File: config.mk
export PLATFORM = asap7
export DESIGN_NAME = acq_burst_writer_flat
export DESIGN_NICKNAME = d
export VERILOG_FILES = /design/src/rtl/acq_burst_writer_if.sv /design/src/rtl/acq_burst_writer.sv /design/src/flat_wrapper.sv
export SDC_FILE = /design/constraint.sdc
export NUM_CORES = 1
export LEC_CHECK = 0
export BUFFER_PORTS_ARGS = -buffer_cell BUFx2_ASAP7_75t_R
export CAP_MARGIN = 25
export CORE_MARGIN = 2
export CORE_UTILIZATION = 35
export CORNER = BC
export DETAILED_ROUTE_END_ITERATION = 10
export SLEW_MARGIN = 0
export SYNTH_ARGS = -nofsm -noshare
export SYNTH_HDL_FRONTEND = slang
export SYNTH_SLANG_ARGS = --single-unit
File: constraint.sdc
# times in ps, capacitances in fF
create_clock -name adc_clk -period 430 [get_ports adc_clk]
set_clock_uncertainty 5 [all_clocks]
set_input_delay 86 -clock adc_clk [delete_from_list [all_inputs] [get_ports adc_clk]]
set_output_delay 86 -clock adc_clk [all_outputs]
set_load 0.5 [all_outputs]
File: src/rtl/acq_burst_writer_if.sv
// Acquisition-side and DDR3-FIFO-side signal bundle for acq_burst_writer.
// The slave modport is the writer itself; the master modport is its environment.
interface acq_burst_writer_if;
    logic         ddr3_wr_en;
    logic [131:0] acq_dat;
    logic         acq_valid;
    logic [22:0]  fill_start_adr;
    logic [23:0]  expected_burst_count;
    logic         fifo_full;
    logic [127:0] fifo_dat;
    logic [22:0]  fifo_adr;
    logic         fifo_wr;
    logic [23:0]  burst_count;
    logic         fill_done;
    logic         overflow;
    logic         count_err;
    logic         writer_idle;

    modport master (
        output ddr3_wr_en, acq_dat, acq_valid, fill_start_adr,
               expected_burst_count, fifo_full,
        input  fifo_dat, fifo_adr, fifo_wr, burst_count, fill_done,
               overflow, count_err, writer_idle
    );

    modport slave (
        input  ddr3_wr_en, acq_dat, acq_valid, fill_start_adr,
               expected_burst_count, fifo_full,
        output fifo_dat, fifo_adr, fifo_wr, burst_count, fill_done,
               overflow, count_err, writer_idle
    );
endinterface

File: src/rtl/acq_burst_writer.sv
// Buffers tagged acquisition words in an 8-deep elastic buffer and writes them
// as consecutive DDR3 bursts, tracking fill completion, overflow and count errors.
module acq_burst_writer (
    input  logic              adc_clk,
    input  logic              reset_clk_adc,
    acq_burst_writer_if.slave bus
);
    typedef enum logic [1:0] {
        IDLE  = 2'd0,
        FILL  = 2'd1,
        DRAIN = 2'd2,
        DONE  = 2'd3
    } state_t;

    localparam logic [3:0]  TAG_TRAILER = 4'hF;
    localparam logic [23:0] BC_MAX      = 24'hFFFFFF;

    state_t        r_state;
    state_t        w_state_nxt;
    logic [131:0]  r_mem [0:7];
    logic [2:0]    r_wptr;
    logic [2:0]    r_rptr;
    logic [3:0]    r_count;
    logic          r_trailer_seen;
    logic [22:0]   r_adr;
    logic          r_fifo_wr;
    logic [127:0]  r_fifo_dat;
    logic [22:0]   r_fifo_adr;
    logic [23:0]   r_burst_count;
    logic          r_fill_done;
    logic          r_overflow;
    logic          r_count_err;
    logic          r_writer_idle;

    logic          w_pop;
    logic          w_push;
    logic          w_drop;
    logic          w_pop_trailer;
    logic          w_start;
    logic          w_to_done;
    logic          w_to_drain;
    logic [23:0]   w_bc_inc;

    // Buffer handshake: a full buffer still accepts a word when it pops the same cycle.
    always_comb begin
        w_pop         = ((r_state == FILL) || (r_state == DRAIN)) &&
                        (r_count != 4'd0) && !bus.fifo_full;
        w_drop        = (r_state == FILL) && bus.acq_valid &&
                        (r_trailer_seen || ((r_count == 4'd8) && !w_pop));
        w_push        = (r_state == FILL) && bus.acq_valid && !w_drop;
        w_pop_trailer = w_pop && (r_mem[r_rptr][131:128] == TAG_TRAILER);
        w_bc_inc      = (r_burst_count == BC_MAX) ? BC_MAX : (r_burst_count + 24'd1);
    end

    // Next-state logic and transition strobes.
    always_comb begin
        w_state_nxt = r_state;
        w_start     = 1'b0;
        w_to_done   = 1'b0;
        w_to_drain  = 1'b0;
        case (r_state)
            IDLE: begin
                if (bus.ddr3_wr_en) begin
                    w_state_nxt = FILL;
                    w_start     = 1'b1;
                end else begin
                    w_state_nxt = IDLE;
                end
            end
            FILL: begin
                if (w_pop_trailer) begin
                    w_state_nxt = DONE;
                    w_to_done   = 1'b1;
                end else if (!bus.ddr3_wr_en) begin
                    w_state_nxt = DRAIN;
                    w_to_drain  = 1'b1;
                end else begin
                    w_state_nxt = FILL;
                end
            end
            DRAIN: begin
                if (r_count == 4'd0) begin
                    w_state_nxt = IDLE;
                end else begin
                    w_state_nxt = DRAIN;
                end
            end
            DONE: begin
                if (!bus.ddr3_wr_en) begin
                    w_state_nxt = IDLE;
                end else begin
                    w_state_nxt = DONE;
                end
            end
            default: w_state_nxt = IDLE;
        endcase
    end

    // State register.
    always_ff @(posedge adc_clk) begin
        if (reset_clk_adc) begin
            r_state <= IDLE;
        end else begin
            r_state <= w_state_nxt;
        end
    end

    // Buffer storage; emptiness is carried by r_count, so the array needs no reset.
    always_ff @(posedge adc_clk) begin
        if (w_push) begin
            r_mem[r_wptr] <= bus.acq_dat;
        end
    end

    // Buffer pointers, occupancy and trailer-accepted flag.
    always_ff @(posedge adc_clk) begin
        if (reset_clk_adc) begin
            r_wptr         <= 3'd0;
            r_rptr         <= 3'd0;
            r_count        <= 4'd0;
            r_trailer_seen <= 1'b0;
        end else begin
            if (w_push) begin
                r_wptr <= r_wptr + 3'd1;
            end
            if (w_pop) begin
                r_rptr <= r_rptr + 3'd1;
            end
            case ({w_push, w_pop})
                2'b10:   r_count <= r_count + 4'd1;
                2'b01:   r_count <= r_count - 4'd1;
                default: r_count <= r_count;
            endcase
            if (w_start) begin
                r_trailer_seen <= 1'b0;
            end else if (w_push && (bus.acq_dat[131:128] == TAG_TRAILER)) begin
                r_trailer_seen <= 1'b1;
            end
        end
    end

    // Write port, address/burst counting and sticky status.
    always_ff @(posedge adc_clk) begin
        if (reset_clk_adc) begin
            r_adr         <= 23'd0;
            r_fifo_wr     <= 1'b0;
            r_fifo_dat    <= 128'd0;
            r_fifo_adr    <= 23'd0;
            r_burst_count <= 24'd0;
            r_fill_done   <= 1'b0;
            r_overflow    <= 1'b0;
            r_count_err   <= 1'b0;
            r_writer_idle <= 1'b1;
        end else begin
            r_fifo_wr     <= w_pop;
            r_fill_done   <= w_to_done;
            r_writer_idle <= (w_state_nxt == IDLE);
            if (w_start) begin
                r_adr         <= bus.fill_start_adr;
                r_burst_count <= 24'd0;
                r_overflow    <= 1'b0;
                r_count_err   <= 1'b0;
            end else begin
                if (w_pop) begin
                    r_fifo_dat    <= r_mem[r_rptr][127:0];
                    r_fifo_adr    <= r_adr;
                    r_adr         <= r_adr + 23'd8;
                    r_burst_count <= w_bc_inc;
                end
                if (w_drop) begin
                    r_overflow <= 1'b1;
                end
                if (w_to_drain || (w_to_done && (w_bc_inc != bus.expected_burst_count))) begin
                    r_count_err <= 1'b1;
                end
            end
        end
    end

    assign bus.fifo_wr     = r_fifo_wr;
    assign bus.fifo_dat    = r_fifo_dat;
    assign bus.fifo_adr    = r_fifo_adr;
    assign bus.burst_count = r_burst_count;
    assign bus.fill_done   = r_fill_done;
    assign bus.overflow    = r_overflow;
    assign bus.count_err   = r_count_err;
    assign bus.writer_idle = r_writer_idle;
endmodule

File: src/flat_wrapper.sv
// flat-port wrapper written by rule: the top's interface ports become plain ports
module acq_burst_writer_flat 
  (adc_clk, reset_clk_adc, bus_ddr3_wr_en, bus_acq_dat, bus_acq_valid, bus_fill_start_adr, bus_expected_burst_count, bus_fifo_full, bus_fifo_dat, bus_fifo_adr, bus_fifo_wr, bus_burst_count, bus_fill_done, bus_overflow, bus_count_err, bus_writer_idle);
  acq_burst_writer_if bus_i ();
  input  logic adc_clk;
  input  logic reset_clk_adc;
  input wire logic [$bits(bus_i.ddr3_wr_en)-1:0] bus_ddr3_wr_en;
  input wire logic [$bits(bus_i.acq_dat)-1:0] bus_acq_dat;
  input wire logic [$bits(bus_i.acq_valid)-1:0] bus_acq_valid;
  input wire logic [$bits(bus_i.fill_start_adr)-1:0] bus_fill_start_adr;
  input wire logic [$bits(bus_i.expected_burst_count)-1:0] bus_expected_burst_count;
  input wire logic [$bits(bus_i.fifo_full)-1:0] bus_fifo_full;
  output wire logic [$bits(bus_i.fifo_dat)-1:0] bus_fifo_dat;
  output wire logic [$bits(bus_i.fifo_adr)-1:0] bus_fifo_adr;
  output wire logic [$bits(bus_i.fifo_wr)-1:0] bus_fifo_wr;
  output wire logic [$bits(bus_i.burst_count)-1:0] bus_burst_count;
  output wire logic [$bits(bus_i.fill_done)-1:0] bus_fill_done;
  output wire logic [$bits(bus_i.overflow)-1:0] bus_overflow;
  output wire logic [$bits(bus_i.count_err)-1:0] bus_count_err;
  output wire logic [$bits(bus_i.writer_idle)-1:0] bus_writer_idle;
  assign bus_i.ddr3_wr_en = bus_ddr3_wr_en;
  assign bus_i.acq_dat = bus_acq_dat;
  assign bus_i.acq_valid = bus_acq_valid;
  assign bus_i.fill_start_adr = bus_fill_start_adr;
  assign bus_i.expected_burst_count = bus_expected_burst_count;
  assign bus_i.fifo_full = bus_fifo_full;
  assign bus_fifo_dat = bus_i.fifo_dat;
  assign bus_fifo_adr = bus_i.fifo_adr;
  assign bus_fifo_wr = bus_i.fifo_wr;
  assign bus_burst_count = bus_i.burst_count;
  assign bus_fill_done = bus_i.fill_done;
  assign bus_overflow = bus_i.overflow;
  assign bus_count_err = bus_i.count_err;
  assign bus_writer_idle = bus_i.writer_idle;
  acq_burst_writer u_core (.adc_clk(adc_clk), .reset_clk_adc(reset_clk_adc), .bus(bus_i));
endmodule
==> impl_metrics.tcl, run 1 <==
set metrics [dict create \
    clock_latency_ps 81 \
    relSlewSlack 0.1689 \
    syn_avg_cell_area_um2 0.1258 \
    syn_to_final_growth_pct 7.320 \
    multi_input_area_um2 389.8 \
    yosysTopAreaCellShare 0.4473 \
    whs_path_depth 3 \
    cts-root-buf "BUFx16f" \
    design_area_um2 892.0 \
    dp_slack_ps 76.22 \
    ys_top_cells_by_area "DFFHQNx1, AO21x1, OA211x2" \
    drtIter0Drc 1383 \
    cts_setup_buffers 0 \
    worstPathCellList "XNOR2x2 > OR2x2 > OR2x4 > BUFx6f > BUFx3 > AO21x1 > OA211x2" \
    critPathRequiredTime_ps 498 \
    overflow 0 \
    synthFlopType "DFFHQNx1" \
    htree_num_levels 3 \
    synth_seq_area_share 0.4473 \
    rsz0062_at_grt "no" \
    syn_inst 6607 \
    combPwrFrac 0.174 \
    fmax_ghz 2.771 \
    drt-m2-wl_um 8359 \
    finalHoldViolCount 0 \
    synth_top_area_cell "DFFHQNx1" \
    wl_m3_um 8721 \
    first_global_vias 48534 \
    leakagePower_nw 612.3 \
    wire_per_inst_um 2.668 \
    row_count 179 \
    period_share 0.8391 \
    switchingPower_mw 2.961 \
    synth_commonest_cells "DFFHQNx1, AO21x1, NOR2x1" \
    setup_slack_ps 69.17 \
    fin_hold_ws_ps 19.09 \
    async_flop_share 0 \
    die_w_um 52.73 \
    gp_congestion 0.5462 \
    end_kind "flop" \
    placed_area_um2 850.7 \
    stdcell_count 7194 \
    worst-path-stages 7 \
    max_stage_delay_ps 62 \
    ys_seq_elements 1275 \
    netSwitchingFraction 0.2407 \
    path_class "reg -> reg" \
    synth_area_um2 831.1 \
    dr_wl_m4_um 1525 \
    final_antenna_net_count 0 \
    worst-r2r-cell-count 7 \
    ios 364 \
    fin_util 0.3793 \
    start_util 0.3535 \
    cp.buffers_inverters 2 \
    vdd_drop_max_v 0.008154 \
    grt_max_degree 86 \
    status "finished, final reports clean" \
    core_area_um2 2351 \
    drive_gt1_frac 0.2585 \
    p_per_area_nw_per_um2 13790 \
    synth_cell_types 37 \
    fillers 10946 \
    slew_viol_final 0 \
    post-route-min-period_ps 360.8 \
    yosysWarnings 1 \
    hp-class "in -> reg" \
    setup_viol 0 \
    grt_pass1_wl_um 28420 \
    regArea_um2 371.9 \
    cts_made_buffers 71 \
    diodes 0 \
    synth_nets 6793 \
    worst_path_max_delay_cell "DFFHQNx1" \
    wirelength_um 19190 \
    setup.worst_path.start_class "flop" \
    cp.arrival_ps 429 \
    finalPower_mw 12.30 \
    cts.clk_slew.worst_paths_ps 15 \
    fin_nets 6878 \
    tritoncts "done" \
    worst_pin_slew_ps 265.9 \
    path_delay_family "buffers and inverters" \
    internal_power_mw 9.341 \
    synth_most_common_cell "DFFHQNx1" \
    first_pass_iters 5 \
    dp_cells 7064 \
    clockBufferDepth 3 \
    vias 55134 \
    drc_errors 0 \
    io_buffers 363 \
    grt_usage 0.07980 \
    dieArea_um2 2780 \
    cp_max_fo 43 \
    power.share.clock 0.355 \
    maxCapViolCount 0 \
    viasPerCell 7.664 \
    clock_sinks 1275 \
    die_y_um 52.73 \
    tns_ps 0 \
    p_seq_frac 0.471 \
    hpwl_um 12470 \
]
-- sequential cells by signal, indices dropped and copies added, names as in the netlist, 2 cells and up, named ones only --
signal	cells
u_core.bus.fifo_dat	128
u_core.bus.fifo_adr	23
u_core.r_rptr	3
u_core.r_wptr	3
u_core.r_count	4
u_core.bus.burst_count	24
u_core.r_state	2
u_core.r_mem	1056
u_core.r_adr	23
-- what timing repair did --
| item | 4_1_cts | 5_1_grt |
|---|---|---|
| hold buffers | 3 | 0 |
| hold endpoints to repair | 14 | 0 |
| gates resized for setup | 0 | 0 |
-- metal layers --
layer,track usage,part of all wire,up-vias
M7,0,0,-
M6,0,0,0
M5,0.01834,0.031,0
M4,0.02026,0.079,309
M3,0.1533,0.45,2206
M2,0.1977,0.44,30697
M1,-,-,21922
-- worst reg2reg max path: stages, from the launching register on --
cell and delay (ps):
DFFHQNx1 62, XNOR2x2 35, OR2x2 25, OR2x4 40
BUFx6f 32, BUFx3 95, AO21x1 31, OA211x2 27
-- power by group through the flow --
stage / Combinational (mW) / Clock (mW) / Sequential (mW)
2_1_floorplan: 1.85 / 0 / 5.92
3_3_place_gp: 2.12 / 0 / 5.95
3_5_place_dp: 2.13 / 0 / 5.95
4_1_cts: 2.14 / 4.42 / 5.80
5_1_grt: 2.25 / 4.54 / 5.82
6_report: 2.14 / 4.37 / 5.80
-- cells in the final DEF (no fill, tap or decap), drive strengths merged, types with 15 or more instances in the layout --
master     n
NOR2     833
DFFHQN  1275
OA21     301
NAND2    818
OAI21     15
AO21     953
INV      736
OR3      289
AND2      28
BUF      640
AND3      22
OR2       18
OA211    682
OR4       23
XNOR2     39
-- path summary, 6_finish.rpt --
path                           from                  endpoint  slack [ps]
max               u_core.r_state[1]  u_core.bus.fifo_dat[104]          69
min          bus_fill_start_adr[22]          u_core.r_adr[22]          19
min reg2reg     u_core.bus.overflow       u_core.bus.overflow          32
max reg2reg       u_core.r_state[1]  u_core.bus.fifo_dat[104]          69
-- final cells by class --
type / instances / share of cell area
repair buffers: 528 / 0.04979
flip-flops and latches: 1275 / 0.4169
multi-input cells: 4091 / 0.4370
inverters: 725 / 0.03565
well taps: 448 / 0.01465
clock inverters: 15 / 0.002648
clock buffers: 112 / 0.04338
-- cells by family after synthesis --
logic type / share of synthesized area
compound gates: 0.2407
xor+xnor: 0.008947
fa+ha+maj: 0.0004912
buf+inv: 0.08436
flops: 0.4473
simple gates: 0.2182
Power figures use the tool's default switching activity.
==> inputs of run 2 (changes only) <==
==> constraint.sdc (replaced) <==
# times in ps, capacitances in fF
create_clock -name adc_clk -period 300 [get_ports adc_clk]
set_clock_uncertainty 5 [all_clocks]
set_input_delay 60 -clock adc_clk [delete_from_list [all_inputs] [get_ports adc_clk]]
set_output_delay 60 -clock adc_clk [all_outputs]
set_load 0.5 [all_outputs]
==> impl_metrics.tcl, run 2 (synthesis gave the netlist of run 1 again) <==
set metrics [dict create \
    ios 364 \
    fmax_ghz 3.425 \
    slew_viol_final 0 \
    largest_reg_flops 1056 \
    cp.buffers_inverters 2 \
    max_stage_delay_ps 51 \
    finalPower_mw 17.63 \
    stdcell_count 7691 \
    wire_per_inst_um 2.539 \
    hpwl_um 13150 \
    multi_input_area_um2 390.1 \
    netSwitchingFraction 0.2476 \
    final_common_cell "DFFHQNx1" \
    drive_gt1_frac 0.3111 \
    syn_to_final_growth_pct 12.27 \
    rr_startpoint "u_core.r_adr[10]" \
    cts.clk_slew.worst_paths_ps 17 \
    worst_path_max_delay_cell "DFFHQNx2" \
    power.share.clock 0.346 \
    r2r-end "u_core.r_adr[22]" \
    overflow 0 \
    clock_sinks 1275 \
    end_kind "flop" \
    hp-class "in -> reg" \
    fin_util 0.3968 \
    worstPathCellList "OR4x1 > OR4x1 > OR4x1 > OR4x1 > NOR2x1 > AND4x1 > AOI21x1 > BUFx2 > AOI21x1 > BUFx2" \
    cts_made_buffers 71 \
    regArea_um2 371.9 \
    fillers 11090 \
    cp.arrival_ps 358 \
    drtIter0Drc 1286 \
    hold_end "u_core.r_mem[3][128]" \
    setup.worst_path.start_class "flop" \
    core_area_um2 2351 \
    finalHoldViolCount 0 \
    path_class "reg -> reg" \
    wirelength_um 19520 \
    status "finished, final reports clean" \
    whs_path_depth 3 \
    start_util 0.3535 \
    gp_congestion 0.5524 \
    path_delay_family "simple AND/OR/NAND/NOR gates" \
    setup_slack_ps 8.020 \
    r2r_slack_ps 8 \
    cts-root-buf "BUFx16f" \
    dp_cells 7187 \
    p_seq_frac 0.471 \
    grt_pass1_wl_um 29180 \
    internal_power_mw 13.26 \
    dieArea_um2 2780 \
    largest-register "u_core.r_mem" \
    vdd_drop_max_v 0.01045 \
    clockBufferDepth 3 \
    switchingPower_mw 4.365 \
    die_w_um 52.73 \
    worst_pin_slew_ps 267.9 \
    drc_errors 0 \
    setup_viol 0 \
    drt-m2-wl_um 8333 \
    viasPerCell 7.444 \
    final_cell_mix "DFFHQNx1, AO21x1, NOR2x1" \
    tritoncts "done" \
    relSlewSlack 0.1627 \
    placed_area_um2 865.2 \
    cp_max_fo 6 \
    die_y_um 52.73 \
    htree_num_levels 3 \
    tns_ps 0 \
    maxCapViolCount 0 \
    post-route-min-period_ps 292.0 \
    p_per_area_nw_per_um2 18890 \
    first_global_vias 50927 \
    leakagePower_nw 652.7 \
    rsz0062_at_grt "no" \
    vias 57253 \
    clock_latency_ps 81 \
    io_buffers 363 \
    grt_usage 0.08115 \
    row_count 179 \
    fin_hold_ws_ps 15.70 \
    dp_slack_ps 5.572 \
    dr_wl_m4_um 1652 \
    combPwrFrac 0.184 \
    critPathRequiredTime_ps 366 \
    fin_nets 7371 \
    design_area_um2 933.1 \
    period_share 0.9733 \
    diodes 0 \
    worst-r2r-cell-count 10 \
    grt_max_degree 84 \
    holdCritStartpoint "bus_acq_dat[128]" \
    final_antenna_net_count 0 \
    first_pass_iters 4 \
    wl_m3_um 9077 \
    cpMostUsedCell "OR4x1" \
]
[run 2: worst max path at each step]
stage	from	to	slack, ps	cells after the start
finish	u_core.r_adr[10]	u_core.r_adr[22]	8	10
global route	u_core.r_adr[10]	u_core.r_adr[22]	0.05	10
CTS	flop	u_core.bus.fifo_dat[49]	4	6
detailed placement	flop	u_core.bus.fifo_dat[49]	6	6
global placement	flop	u_core.bus.fifo_dat[49]	5	6
floorplan	u_core.r_state[1]	u_core.r_count[3]	-13	14
[run 2: per-layer routing]
layer  track usage  vias up
M2          0.2008    31597
M4         0.01926      321
M7               0        -
M1               -    22909
M5         0.01510        2
M3          0.1597     2424
M6               0        0
[run 2: cell type report]
class	count	area share
multi-input cells	4091	0.4181
flip-flops and latches	1275	0.3986
repair buffers	1021	0.09249
clock buffers	105	0.03834
inverters	725	0.03413
well taps	448	0.01400
clock inverters	26	0.004344
[run 2: power by group through the flow]
stage | Sequential (mW) | Combinational (mW) | Clock [mW]
floorplan | 8.48 | 2.66 | 0
global placement | 8.53 | 3.09 | 0
detailed placement | 8.53 | 3.11 | 0
CTS | 8.31 | 3.25 | 6.16
global route | 8.33 | 3.41 | 6.34
finish | 8.30 | 3.24 | 6.09
[run 2: worst reg2reg max path, stage by stage, from the launching register on]
cell and delay (ps):
DFFHQNx2 51, OR4x1 30, OR4x1 37, OR4x1 38, OR4x1 34, NOR2x1 16, AND4x1 26, AOI21x1 7
BUFx2 17, AOI21x1 8, BUFx2 15
[run 2: repair_timing]
action / CTS / global route
gates resized for setup: 0 / 14
setup buffers: 0 / 8
hold buffers: 364 / 0
hold endpoints to repair: 1086 / 0
setup endpoints to repair: 0 / 35
